### src/rtl/bin2bcd_iter.sv
// bin2bcd_iter: iterative binary-to-BCD converter (shift-and-add-3, one bit per
// clock) with valid/ready handshakes, optional two's-complement input, overflow
// saturation to all nines and a leading-zero digit mask.
module bin2bcd_iter #(
  parameter int N_BITS   = 12,
  parameter int N_DIGITS = 4,
  parameter bit SIGNED   = 1'b0
) (
  input  logic                  clk,
  input  logic                  rst_n,
  input  logic                  in_valid,
  output logic                  in_ready,
  input  logic [N_BITS-1:0]     bin,
  output logic                  out_valid,
  input  logic                  out_ready,
  output logic [4*N_DIGITS-1:0] bcd,
  output logic                  neg,
  output logic                  overflow,
  output logic [N_DIGITS-1:0]   lz_mask
);

  localparam int BW = 4 * N_DIGITS;
  localparam int CW = $clog2(N_BITS + 1);

  typedef enum logic [1:0] {IDLE, CONV, DONE} state_t;

  state_t              state_q, state_d;
  logic [N_BITS-1:0]   mag_q, mag_d;
  logic [BW-1:0]       acc_q, acc_d;
  logic                ovf_q, ovf_d;
  logic                sign_q, sign_d;
  logic                nz_q, nz_d;
  logic [CW-1:0]       cnt_q, cnt_d;
  logic [BW-1:0]       bcd_q, bcd_d;
  logic                neg_q, neg_d;
  logic                ovfl_q, ovfl_d;
  logic [N_DIGITS-1:0] lz_q, lz_d;
  logic                vld_q, vld_d;

  logic                accept;
  logic                sign_in;
  logic [N_BITS-1:0]   mag_in;
  logic [BW-1:0]       adj;
  logic [BW-1:0]       acc_sh;

  // Add 3 to every digit that is 5 or more, so the following shift carries
  // correctly into the next decimal digit.
  function automatic logic [BW-1:0] add3(input logic [BW-1:0] a);
    logic [BW-1:0] r;
    r = a;
    for (int i = 0; i < N_DIGITS; i++) begin
      if (a[4*i +: 4] >= 4'd5) r[4*i +: 4] = a[4*i +: 4] + 4'd3;
    end
    return r;
  endfunction

  // Bit i set when digit i and every digit above it are zero; digit 0 is
  // always shown, so bit 0 stays clear.
  function automatic logic [N_DIGITS-1:0] lz_of(input logic [BW-1:0] b);
    logic [N_DIGITS-1:0] m;
    logic                z;
    m = '0;
    z = 1'b1;
    for (int i = N_DIGITS - 1; i >= 1; i--) begin
      z    = z && (b[4*i +: 4] == 4'd0);
      m[i] = z;
    end
    return m;
  endfunction

  assign in_ready = (state_q == IDLE) || ((state_q == DONE) && out_ready);
  assign accept   = in_valid && in_ready;

  // Magnitude of the incoming word; the most negative value maps to
  // 2^(N_BITS-1), which still fits in N_BITS unsigned bits.
  assign sign_in = SIGNED && bin[N_BITS-1];
  assign mag_in  = sign_in ? (~bin + {{(N_BITS-1){1'b0}}, 1'b1}) : bin;

  assign adj    = add3(acc_q);
  assign acc_sh = {adj[BW-2:0], mag_q[N_BITS-1]};

  // Next-state logic: conversion step, result capture and handshake control.
  always_comb begin
    state_d = state_q;
    mag_d   = mag_q;
    acc_d   = acc_q;
    ovf_d   = ovf_q;
    sign_d  = sign_q;
    nz_d    = nz_q;
    cnt_d   = cnt_q;
    bcd_d   = bcd_q;
    neg_d   = neg_q;
    ovfl_d  = ovfl_q;
    lz_d    = lz_q;
    vld_d   = vld_q;

    unique case (state_q)
      IDLE: ;
      CONV: begin
        mag_d = {mag_q[N_BITS-2:0], 1'b0};
        acc_d = acc_sh;
        // A one leaving the top digit means the value no longer fits.
        ovf_d = ovf_q | adj[BW-1];
        cnt_d = cnt_q - {{(CW-1){1'b0}}, 1'b1};
        if (cnt_q == {{(CW-1){1'b0}}, 1'b1}) begin
          state_d = DONE;
          vld_d   = 1'b1;
          bcd_d   = ovf_d ? {N_DIGITS{4'h9}} : acc_sh;
          ovfl_d  = ovf_d;
          neg_d   = sign_q && nz_q;
          lz_d    = lz_of(bcd_d);
        end
      end
      DONE: begin
        if (out_ready && !in_valid) begin
          state_d = IDLE;
          vld_d   = 1'b0;
        end
      end
      default: state_d = IDLE;
    endcase

    // Accept happens from IDLE or, back-to-back, from DONE on the handshake.
    if (accept) begin
      mag_d   = mag_in;
      sign_d  = sign_in;
      nz_d    = (bin != '0);
      acc_d   = '0;
      ovf_d   = 1'b0;
      cnt_d   = CW'(N_BITS);
      vld_d   = 1'b0;
      state_d = CONV;
    end
  end

  // State and result registers; reset aborts any conversion and clears outputs.
  always_ff @(posedge clk or negedge rst_n) begin
    if (!rst_n) begin
      state_q <= IDLE;
      mag_q   <= '0;
      acc_q   <= '0;
      ovf_q   <= 1'b0;
      sign_q  <= 1'b0;
      nz_q    <= 1'b0;
      cnt_q   <= '0;
      bcd_q   <= '0;
      neg_q   <= 1'b0;
      ovfl_q  <= 1'b0;
      lz_q    <= '0;
      vld_q   <= 1'b0;
    end else begin
      state_q <= state_d;
      mag_q   <= mag_d;
      acc_q   <= acc_d;
      ovf_q   <= ovf_d;
      sign_q  <= sign_d;
      nz_q    <= nz_d;
      cnt_q   <= cnt_d;
      bcd_q   <= bcd_d;
      neg_q   <= neg_d;
      ovfl_q  <= ovfl_d;
      lz_q    <= lz_d;
      vld_q   <= vld_d;
    end
  end

  assign out_valid = vld_q;
  assign bcd       = bcd_q;
  assign neg       = neg_q;
  assign overflow  = ovfl_q;
  assign lz_mask   = lz_q;

endmodule

### config.mk
export PLATFORM = ihp-sg13g2
export DESIGN_NAME = bin2bcd_iter
export DESIGN_NICKNAME = d
export VERILOG_FILES = /design/src/rtl/bin2bcd_iter.sv
export SDC_FILE = /design/constraint.sdc
export NUM_CORES = 1
export LEC_CHECK = 0
export ABC_CLOCK_PERIOD_IN_PS = 2600
export BUFFER_PORTS_ARGS = -buffer_cell sg13g2_buf_2
export CAP_MARGIN = 30
export CORE_UTILIZATION = 61
export CTS_CLUSTER_SIZE = 8
export DETAILED_ROUTE_END_ITERATION = 6
export PLACE_DENSITY = 0.86
export SYNTH_ARGS = -nofsm -noshare
export SYNTH_HDL_FRONTEND = slang
export SYNTH_SLANG_ARGS = --single-unit
export TNS_END_PERCENT = 30
### constraint.sdc
create_clock -name clk -period 2.6 [get_ports clk]
set_clock_uncertainty 0.2 [all_clocks]
set_input_delay 0.26 -clock clk [delete_from_list [all_inputs] [get_ports clk]]
set_output_delay 0.26 -clock clk [all_outputs]
set_load 0.01 [all_outputs]
Word level (Yosys, flattened, before mapping)
Index checks and enable logic that the tools add are counted.
W data, S select, Z words.
{"block": "totals", "regBits": 56, "in_bits": 16, "elab_cells": 62}
{"block": "op_classes", "n_addsub": 5, "order_cmp": 4, "n_eq_ne": 6, "mux": 21, "bitwise_logic": 1, "n_reduce_logical": 16}
{"operator": "$mux W16", "n": 3}
{"operator": "$mux W12", "n": 2}
{"operator": "$mux W4", "n": 6}
{"operator": "$add A4 B2 Y4 const B", "n": 4}
{"operator": "$ge A4 B3 Y1 const B", "n": 4}
{"operator": "$logic_not A4 Y1", "n": 3}
{"operator": "$mux W2", "n": 3}
{"operator": "$pmux W2 S3", "n": 1}
{"operator": "$reduce_and A3 Y1", "n": 2}
{"operator": "$logic_and A1 B1 Y1", "n": 5}
{"operator": "$mux W1", "n": 5}
{"operator": "$eq A4 B1 Y1 const B", "n": 1}
{"operator": "$sub A4 B1 Y4 const B", "n": 1}
{"operator": "$ne A3 B2 Y1 const B", "n": 1}
{"operator": "$ne A3 B3 Y1 const B", "n": 1}
{"operator": "$reduce_bool A3 Y1", "n": 1}
{"operator": "$eq A2 B1 Y1 const B", "n": 1}
{"operator": "$eq A2 B2 Y1 const B", "n": 1}
{"operator": "$logic_not A2 Y1", "n": 1}
{"operator": "$ne A2 B2 Y1 const B", "n": 1}
{"operator": "$pmux W1 S2", "n": 1}
{"operator": "$reduce_and A2 Y1", "n": 1}
{"operator": "$reduce_bool A2 Y1", "n": 1}
{"operator": "$logic_not A1 Y1", "n": 1}
{"operator": "other kinds (2)", "n": 2}

Logic depth before layout (Yosys ltp)
Gate-level depths: netlist (run 1).
{"block": "depth", "ltp_word": 7, "mapped_depth": 7}

Worst setup path after synthesis (run 1)
No wires, ideal clock.
{"block": "synth_path", "path_type": "reg2reg", "from": "reg acc_q[13]", "to": "reg lz_q[1] (netlist: lz_mask[1])", "setup_time_ps": 128, "t_arrival_ps": 884, "required_ps": 2272, "slack_ps": 1389, "path_stages_with_launch": 6, "n_path_buf": 0, "synth_period_minus_slack_ps": 1211, "cell_sequence": "dfrbpq_1 o21ai_1 mux2_2 nor2_1 nand3_1 o21ai_1"}
{"block": "synth_between", "elab_chain_cells": 7, "word_cells_on_any_way": 10, "cone_classes": "1 x add/sub; 1 x order compare; 2 x mux; 1 x bitwise; 5 x reduce/logical"}
{"element": "from (decl)", "line": "29", "rtl": "logic [BW-1:0] acc_q, acc_d;"}
{"element": "from (signal assigned)", "line": "141", "rtl": "acc_q <= '0;"}
{"element": "from (signal assigned)", "line": "154", "rtl": "acc_q <= acc_d;"}
{"element": "$add A4 B2 Y4 or $ge A4 B3 Y1 (tied branches)", "line": "52", "rtl": "if (a[4*i +: 4] >= 4'd5) r[4*i +: 4] = a[4*i +: 4] + 4'd3;"}
{"element": "$mux W4 (*)", "line": "52"}
{"element": "$or A1 B1 Y1", "line": "103", "rtl": "ovf_d = ovf_q | adj[BW-1];"}
{"element": "$mux W16 (*)", "line": "108", "rtl": "bcd_d = ovf_d ? {N_DIGITS{4'h9}} : acc_sh;"}
{"element": "$logic_not A4 Y1", "line": "65", "rtl": "z = z && (b[4*i +: 4] == 4'd0);"}
{"element": "$logic_and A1 B1 Y1", "line": "65"}
{"element": "$logic_and A1 B1 Y1 (*)", "line": "65"}
{"element": "to (signal assigned)", "line": "162", "rtl": "lz_q <= lz_d;"}
{"element": "to (decl)", "line": "37", "rtl": "logic [N_DIGITS-1:0] lz_q, lz_d;"}
Every way passes the cells marked *; elsewhere a longest branch is shown, timed or not.
A chain may end at the register's enable or synchronous reset.

Final worst setup path (run 1)
{"block": "layout_path", "from": "reg state_q[0]", "to": "reg lz_q[3] (netlist: lz_mask[3])"}
{"block": "layout_between", "elab_chain_cells": 2}
{"element": "from (decl)", "line": "27", "rtl": "state_t state_q, state_d;"}
{"element": "from (signal assigned)", "line": "152", "rtl": "state_q <= state_d;"}
{"element": "$eq A2 B1 Y1", "line": "97", "rtl": "unique case (state_q)"}
{"element": "$reduce_and A2 Y1 (no source line)"}
Every way passes these cells.

==> flow_summary.json, run 1 <==
{
  "status": "completed",
  "gr-total-overflow": 0,
  "antenna_found_initial": 0,
  "grt_start_max_net_pins": 9,
  "seq_area_frac_synth_pct": 55.0,
  "drtAntennaViolNets": 0,
  "tapCellCount": 0,
  "grt_pass1_vias": 2331,
  "multiInputGateArea_um2": 1980,
  "postPlaceCellArea_um2": 5380,
  "cp_slowest_cell": "nand4_1",
  "synth_cell_types": 29,
  "period_share_pct": 67.7,
  "fp-row-count": 23,
  "rrSetupSlack_ps": 840,
  "start_util_pct": 63.9,
  "rsz0062_at_grt": "false",
  "tns_ps": 0,
  "critPathBufInv": 3,
  "path_cells": "nor2b_2 > nand4_1 > buf_1 > buf_1 > buf_1 > o21ai_1",
  "p_int_w": 0.00218,
  "r2r_end": "lz_mask[3]$_DFFE_PN0P_",
  "cap_violations": 0,
  "totalWireLength_mm": 8.67,
  "die-height_um": 125,
  "r2r-start": "state_q[0]$_DFFE_PN0P_",
  "stdcell_count": 366,
  "clockPowerShare_pct": 9.8,
  "syn_area_um2": 4990,
  "area_delta_synth_final_pct": 10.8,
  "setup_viol": 0,
  "grt_usage_pct": 8.03,
  "synth.area.top_cells": "dfrbpq_1, nand2_1, o21ai_1",
  "synth_top_area_share_pct": 55.0,
  "syn_avg_cell_area_um2": 16.3,
  "synth_cells": 307,
  "worstPathRequired_ps": 2490,
  "fin_crit_ps": 1760,
  "drt-vias-per-instance": 6.30,
  "ys.warnings.count": 1,
  "dr_total_vias": 2307,
  "grt_pass1_wl_mm": 14.3,
  "switchingPower_w": 0.000913,
  "hpwl_mm": 6.74,
  "ys_seq_elements": 56,
  "port_buffers": 37,
  "io_pins": 40,
  "slew_violations": 0,
  "leakagePower_nw": 170,
  "start_kind": "register",
  "power.share.sequential_pct": 59.3,
  "powerDensity_nw_per_um2": 559,
  "post-cts-setup-buffers": 0,
  "end_kind": "register",
  "peakVddDrop_mv": 5.02,
  "cts_tree": "done",
  "min_path_type": "primary input to asynchronous set/reset pin",
  "diodes": 0,
  "drv_fanout": 0,
  "path_class": "register to register",
  "crit_fanout": 8,
  "clk_pin_slew_ps": 50,
  "die_area_um2": 15700,
  "cts-root-buf": "buf_4",
  "switching_share_pct": 29.5,
  "path_delay_family": "simple AND/OR/NAND/NOR gates",
  "stdcell_area_um2": 5530,
  "clock_sinks": 56,
  "die_x_um": 125,
  "fill_cells": 378,
  "drive_above_1_share_pct": 13.9,
  "cts.path.max_buffers": 2,
  "first_pass_iters": 4,
  "maxSlewHeadroom_pct": 85.3,
  "crit_arrival_ps": 1650,
  "core_area_um2": 7800,
  "worstMarginPinSlew_ps": 368,
  "htreeDepth": 3,
  "final_hold_viol_count": 0,
  "clock_latency_ps": 230,
  "comb_power_share_pct": 30.9,
  "regArea_um2": 2740,
  "wire_per_inst_um": 23.7,
  "post-place-cells": 356,
  "drc": 0,
  "synth_top_cell_by_area": "dfrbpq_1",
  "rr_worst_depth": 6,
  "drtIter0Drc": 94,
  "cp_common_cell": "buf_1",
  "clock.fmax_ghz": 0.568,
  "slowest_delay_ps": 330,
  "whs_ps": 11.4,
  "fin_nets": 384,
  "cts_buffers": 9,
  "gp_congestion": 0.475
}
-- sequential cells by signal, indices dropped and copies added, names as in the netlist --
signal / flops
mag_q: 12
bcd: 16
cnt_q: 4
ovf_q: 1
state_q: 2
out_valid: 1
overflow: 1
acc_q: 16
lz_mask: 3
-- repair_timing --
action | CTS | global route
endpoints found under the setup margin | 0 | 0
hold buffers | 0 | 1
hold endpoints to repair | 0 | 1
gates resized for setup | 0 | 0
-- Yosys cell counts --
| library cell | number |
|---|---|
| a22oi_1 | 17 |
| xnor2_1 | 6 |
| mux2_2 | 1 |
| tielo | 1 |
| nand2b_1 | 8 |
| nand3b_1 | 1 |
| nor2_2 | 1 |
| nor3_2 | 1 |
| mux2_1 | 3 |
| a21o_1 | 9 |
| dfrbpq_1 | 56 |
| and3_1 | 1 |
| o21ai_1 | 37 |
| nand4_1 | 1 |
| buf_1 | 12 |
| nand3_1 | 10 |
| and2_1 | 2 |
| inv_1 | 17 |
| nor2b_1 | 3 |
| or2_1 | 3 |
| nor2_1 | 22 |
| or4_1 | 1 |
| buf_2 | 4 |
| nor3_1 | 17 |
| nand2_1 | 49 |
| nor2b_2 | 2 |
| nor4_1 | 1 |
| a21oi_1 | 18 |
| buf_4 | 3 |
-- power groups by stage --
stage	combinational, W	sequential, W	clock [W]
floorplan	0.000655	0.00182	0
CTS	0.000956	0.00183	0.000308
finish	0.000957	0.00183	0.000302
detailed placement	0.000949	0.00185	0
global route	0.00108	0.00186	0.000336
global placement	0.000911	0.00183	0
-- layout make-up --
| type | instances | share of cell area (%) |
|---|---|---|
| multi-input combinational | 214 | 35.8 |
| sequential | 56 | 49.6 |
| clock buffer | 9 | 2.36 |
| inverter | 17 | 1.67 |
| timing repair buffer | 68 | 10.3 |
| tie | 2 | 0.262 |
-- worst max-delay path by stage --
stage                      startpoint                     end  slack [ps]  cells after the start
6_report       state_q[0]$_DFFE_PN0P_  lz_mask[3]$_DFFE_PN0P_         840                      6
5_1_grt        state_q[0]$_DFFE_PN0P_  lz_mask[3]$_DFFE_PN0P_         720                      6
4_1_cts        state_q[0]$_DFFE_PN0P_  lz_mask[3]$_DFFE_PN0P_         880                      6
3_5_place_dp   state_q[0]$_DFFE_PN0P_  lz_mask[3]$_DFFE_PN0P_         910                      6
3_3_place_gp   state_q[0]$_DFFE_PN0P_     bcd[11]$_DFFE_PN0P_        1050                      6
2_1_floorplan   acc_q[13]$_DFFE_PN0P_  lz_mask[1]$_DFFE_PN0P_        1390                      5
-- stage by stage --
step           setup WS (ps)  util, %  power (W)
3_5_place_dp             905     69.0    0.00280
4_1_cts                  876     70.7    0.00310
5_1_grt                  715     70.9    0.00328
3_3_place_gp            1050     69.0    0.00274
6_report                 841     70.9    0.00309
2_1_floorplan           1390        -    0.00248
-- logic make-up (layout without fill, tap and decap cells) --
group | after synthesis | after routing | share of synthesized area, %
multiplexers | 4 | 4 | 1.49
buffers and inverters | 36 | 94 | 5.20
AO/OA/AOI/OAI | 81 | 81 | 16.0
flip-flops | 56 | 56 | 55.0
other | 1 | 2 | 0.145
XOR/XNOR | 6 | 6 | 1.75
AND/OR/NAND/NOR | 123 | 123 | 20.4
-- routing by layer --
layer / vias up / GRT usage, % / wire length, µm
Metal1: 1199 / - / -
Metal3: 48 / 12.0 / 3700
Metal2: 1058 / 21.3 / 4720
Metal4: 2 / 0.0303 / 240
Metal5: - / 0 / 10
-- cell usage in the layout (no fill, tap or decap), types with 10 or more instances in the layout --
cell / Yosys / routed
buf_1: 12 / 30
inv_1: 17 / 17
buf_2: 4 / 37
nand3_1: 10 / 10
a22oi_1: 17 / 17
o21ai_1: 37 / 37
nor3_1: 17 / 17
nor2_1: 22 / 22
nand2_1: 49 / 49
dfrbpq_1: 56 / 56
a21oi_1: 18 / 18
Note: power is estimated with default switching activity, not from simulation.
==> run 2: changes to the inputs <==
--- a/config.mk
+++ b/config.mk
@@ -5,13 +5,13 @@
 export SDC_FILE = /design/constraint.sdc
 export NUM_CORES = 1
 export LEC_CHECK = 0
-export ABC_CLOCK_PERIOD_IN_PS = 2600
+export ABC_CLOCK_PERIOD_IN_PS = 1700
 export BUFFER_PORTS_ARGS = -buffer_cell sg13g2_buf_2
 export CAP_MARGIN = 30
-export CORE_UTILIZATION = 61
+export CORE_UTILIZATION = 57
 export CTS_CLUSTER_SIZE = 8
 export DETAILED_ROUTE_END_ITERATION = 6
-export PLACE_DENSITY = 0.86
+export PLACE_DENSITY = 0.81
 export SYNTH_ARGS = -nofsm -noshare
 export SYNTH_HDL_FRONTEND = slang
 export SYNTH_SLANG_ARGS = --single-unit
==> constraint.sdc (replaced) <==
create_clock -name clk -period 1.7 [get_ports clk]
set_clock_uncertainty 0.2 [all_clocks]
set_input_delay 0.17 -clock clk [delete_from_list [all_inputs] [get_ports clk]]
set_output_delay 0.17 -clock clk [all_outputs]
set_load 0.01 [all_outputs]
==> run 2 against run 1 <==
Effect of this change:
- design area is 4.7% higher
- highest routed layer is now Metal4
- sequential power is 54% higher
- core utilization is 2.4 points lower
- power is 53% higher
- global-route usage is 0.51 points lower
- combinational power is 55% higher
- largest cell class unchanged
==> flow_summary.json, run 2 (synthesized netlist as in run 1, its figures left out) <==
{
  "rsz0062_at_grt": "false",
  "core_area_um2": 8450,
  "crit_arrival_ps": 1310,
  "multiInputGateArea_um2": 1980,
  "cts.path.max_buffers": 2,
  "rr_worst_depth": 5,
  "tns_ps": 0,
  "drv_fanout": 0,
  "gr-total-overflow": 0,
  "grt_usage_pct": 7.52,
  "cts_buffers": 9,
  "setup_viol": 0,
  "worstMarginPinSlew_ps": 262,
  "min_path_type": "primary input to register",
  "totalWireLength_mm": 8.56,
  "fin_crit_ps": 1400,
  "clock.fmax_ghz": 0.716,
  "diodes": 0,
  "drtIter0Drc": 108,
  "grt_start_max_net_pins": 9,
  "fin_nets": 403,
  "clock_latency_ps": 230,
  "io_pins": 40,
  "grt_util_metal2_pct": 19.3,
  "final_common_cell": "dfrbpq_1",
  "slew_violations": 0,
  "final_core_util_pct": 68.5,
  "hp-start": "bin[1]",
  "hpwl_mm": 6.45,
  "antenna_found_initial": 0,
  "grt_pass1_vias": 2410,
  "r2r-start": "acc_q[12]$_DFFE_PN0P_",
  "drt-vias-per-instance": 6.05,
  "fill_cells": 399,
  "powerDensity_nw_per_um2": 820,
  "die_x_um": 129,
  "drc": 0,
  "maxSlewHeadroom_pct": 89.6,
  "final_cell_mix": "dfrbpq_1, nand2_1, buf_2",
  "clock_sinks": 56,
  "pre_cts_ws_ps": 333,
  "start_kind": "primary input",
  "grt_pass1_wl_mm": 14.0,
  "drive_above_1_share_pct": 13.5,
  "stdcell_count": 385,
  "port_buffers": 37,
  "grt.metal3_usage_pct": 11.6,
  "peakVddDrop_mv": 9.43,
  "wire_per_inst_um": 22.2,
  "tapCellCount": 0,
  "post-place-cells": 362,
  "first_pass_iters": 4,
  "cts_tree": "done",
  "area_delta_synth_final_pct": 16.0,
  "end_kind": "register",
  "start_util_pct": 59.1,
  "cts-root-buf": "buf_4",
  "status": "completed",
  "worstPathRequired_ps": 1620,
  "period_share_pct": 82.1,
  "drtAntennaViolNets": 0,
  "setup.worst_path.start": "out_ready",
  "clk_pin_slew_ps": 50,
  "die-height_um": 129,
  "htreeDepth": 3,
  "worst_slack_ps": 304,
  "p_total_w": 0.00474,
  "gp_congestion": 0.482,
  "busiest_layer": "Metal2",
  "post-cts-setup-buffers": 0,
  "cap_violations": 0,
  "crit_fanout": 8,
  "cts_hold_buf": 14,
  "whs_path_depth": 3,
  "leakagePower_nw": 202,
  "die_area_um2": 16500,
  "use_metal4_pct": 0.0866,
  "path_class": "primary input to register",
  "dr_total_vias": 2330,
  "final_hold_viol_count": 0,
  "regArea_um2": 2740,
  "fp-row-count": 24,
  "cts_resized": 0
}
run 2: where the power goes:
group          switching [W]  internal (W)
Clock               0.000258      0.000195
Combinational       0.000844      0.000638
Sequential          0.000278       0.00253
Total                0.00138       0.00336
run 2: stage by stage:
stage | hold slack, ps | cell area (µm²)
global route | 14.0 | 5790
global placement | 71.9 | 5430
finish | 28.9 | 5790
floorplan | 66.4 | 5000
detailed placement | 74.3 | 5430
CTS | 8.09 | 5790
run 2: layout make-up:
class | count | share of cell area, %
sequential | 56 | 47.4
multi-input combinational | 214 | 34.2
timing repair buffer | 87 | 14.3
clock buffer | 9 | 2.26
inverter | 17 | 1.60
tie | 2 | 0.251
run 2: per-layer routing:
metal | part of all wire (%) | wire length, µm
Metal5 | 0 | 0
Metal4 | 2.0 | 172
Metal3 | 44 | 3740
Metal2 | 54 | 4650
run 2: final timing paths:
path	end	slack [ps]
min in group asynchronous	acc_q[1]$_DFFE_PN0P_	360
max in group asynchronous	acc_q[9]$_DFFE_PN0P_	500
worst max register to register	lz_mask[1]$_DFFE_PN0P_	320
worst min-delay path	mag_q[1]$_DFFE_PN0P_	30
worst max-delay path	mag_q[0]$_DFFE_PN0P_	300
worst min register to register	lz_mask[2]$_DFFE_PN0P_	90
run 2: critical path, cell delays in order:
cell           delay, ps
dlygate4sd3_1        350
buf_2                 70
nor2b_2               40
nor2_1               120
nand2_1              260
buf_1                180
nand3_1               70
o21ai_1               50
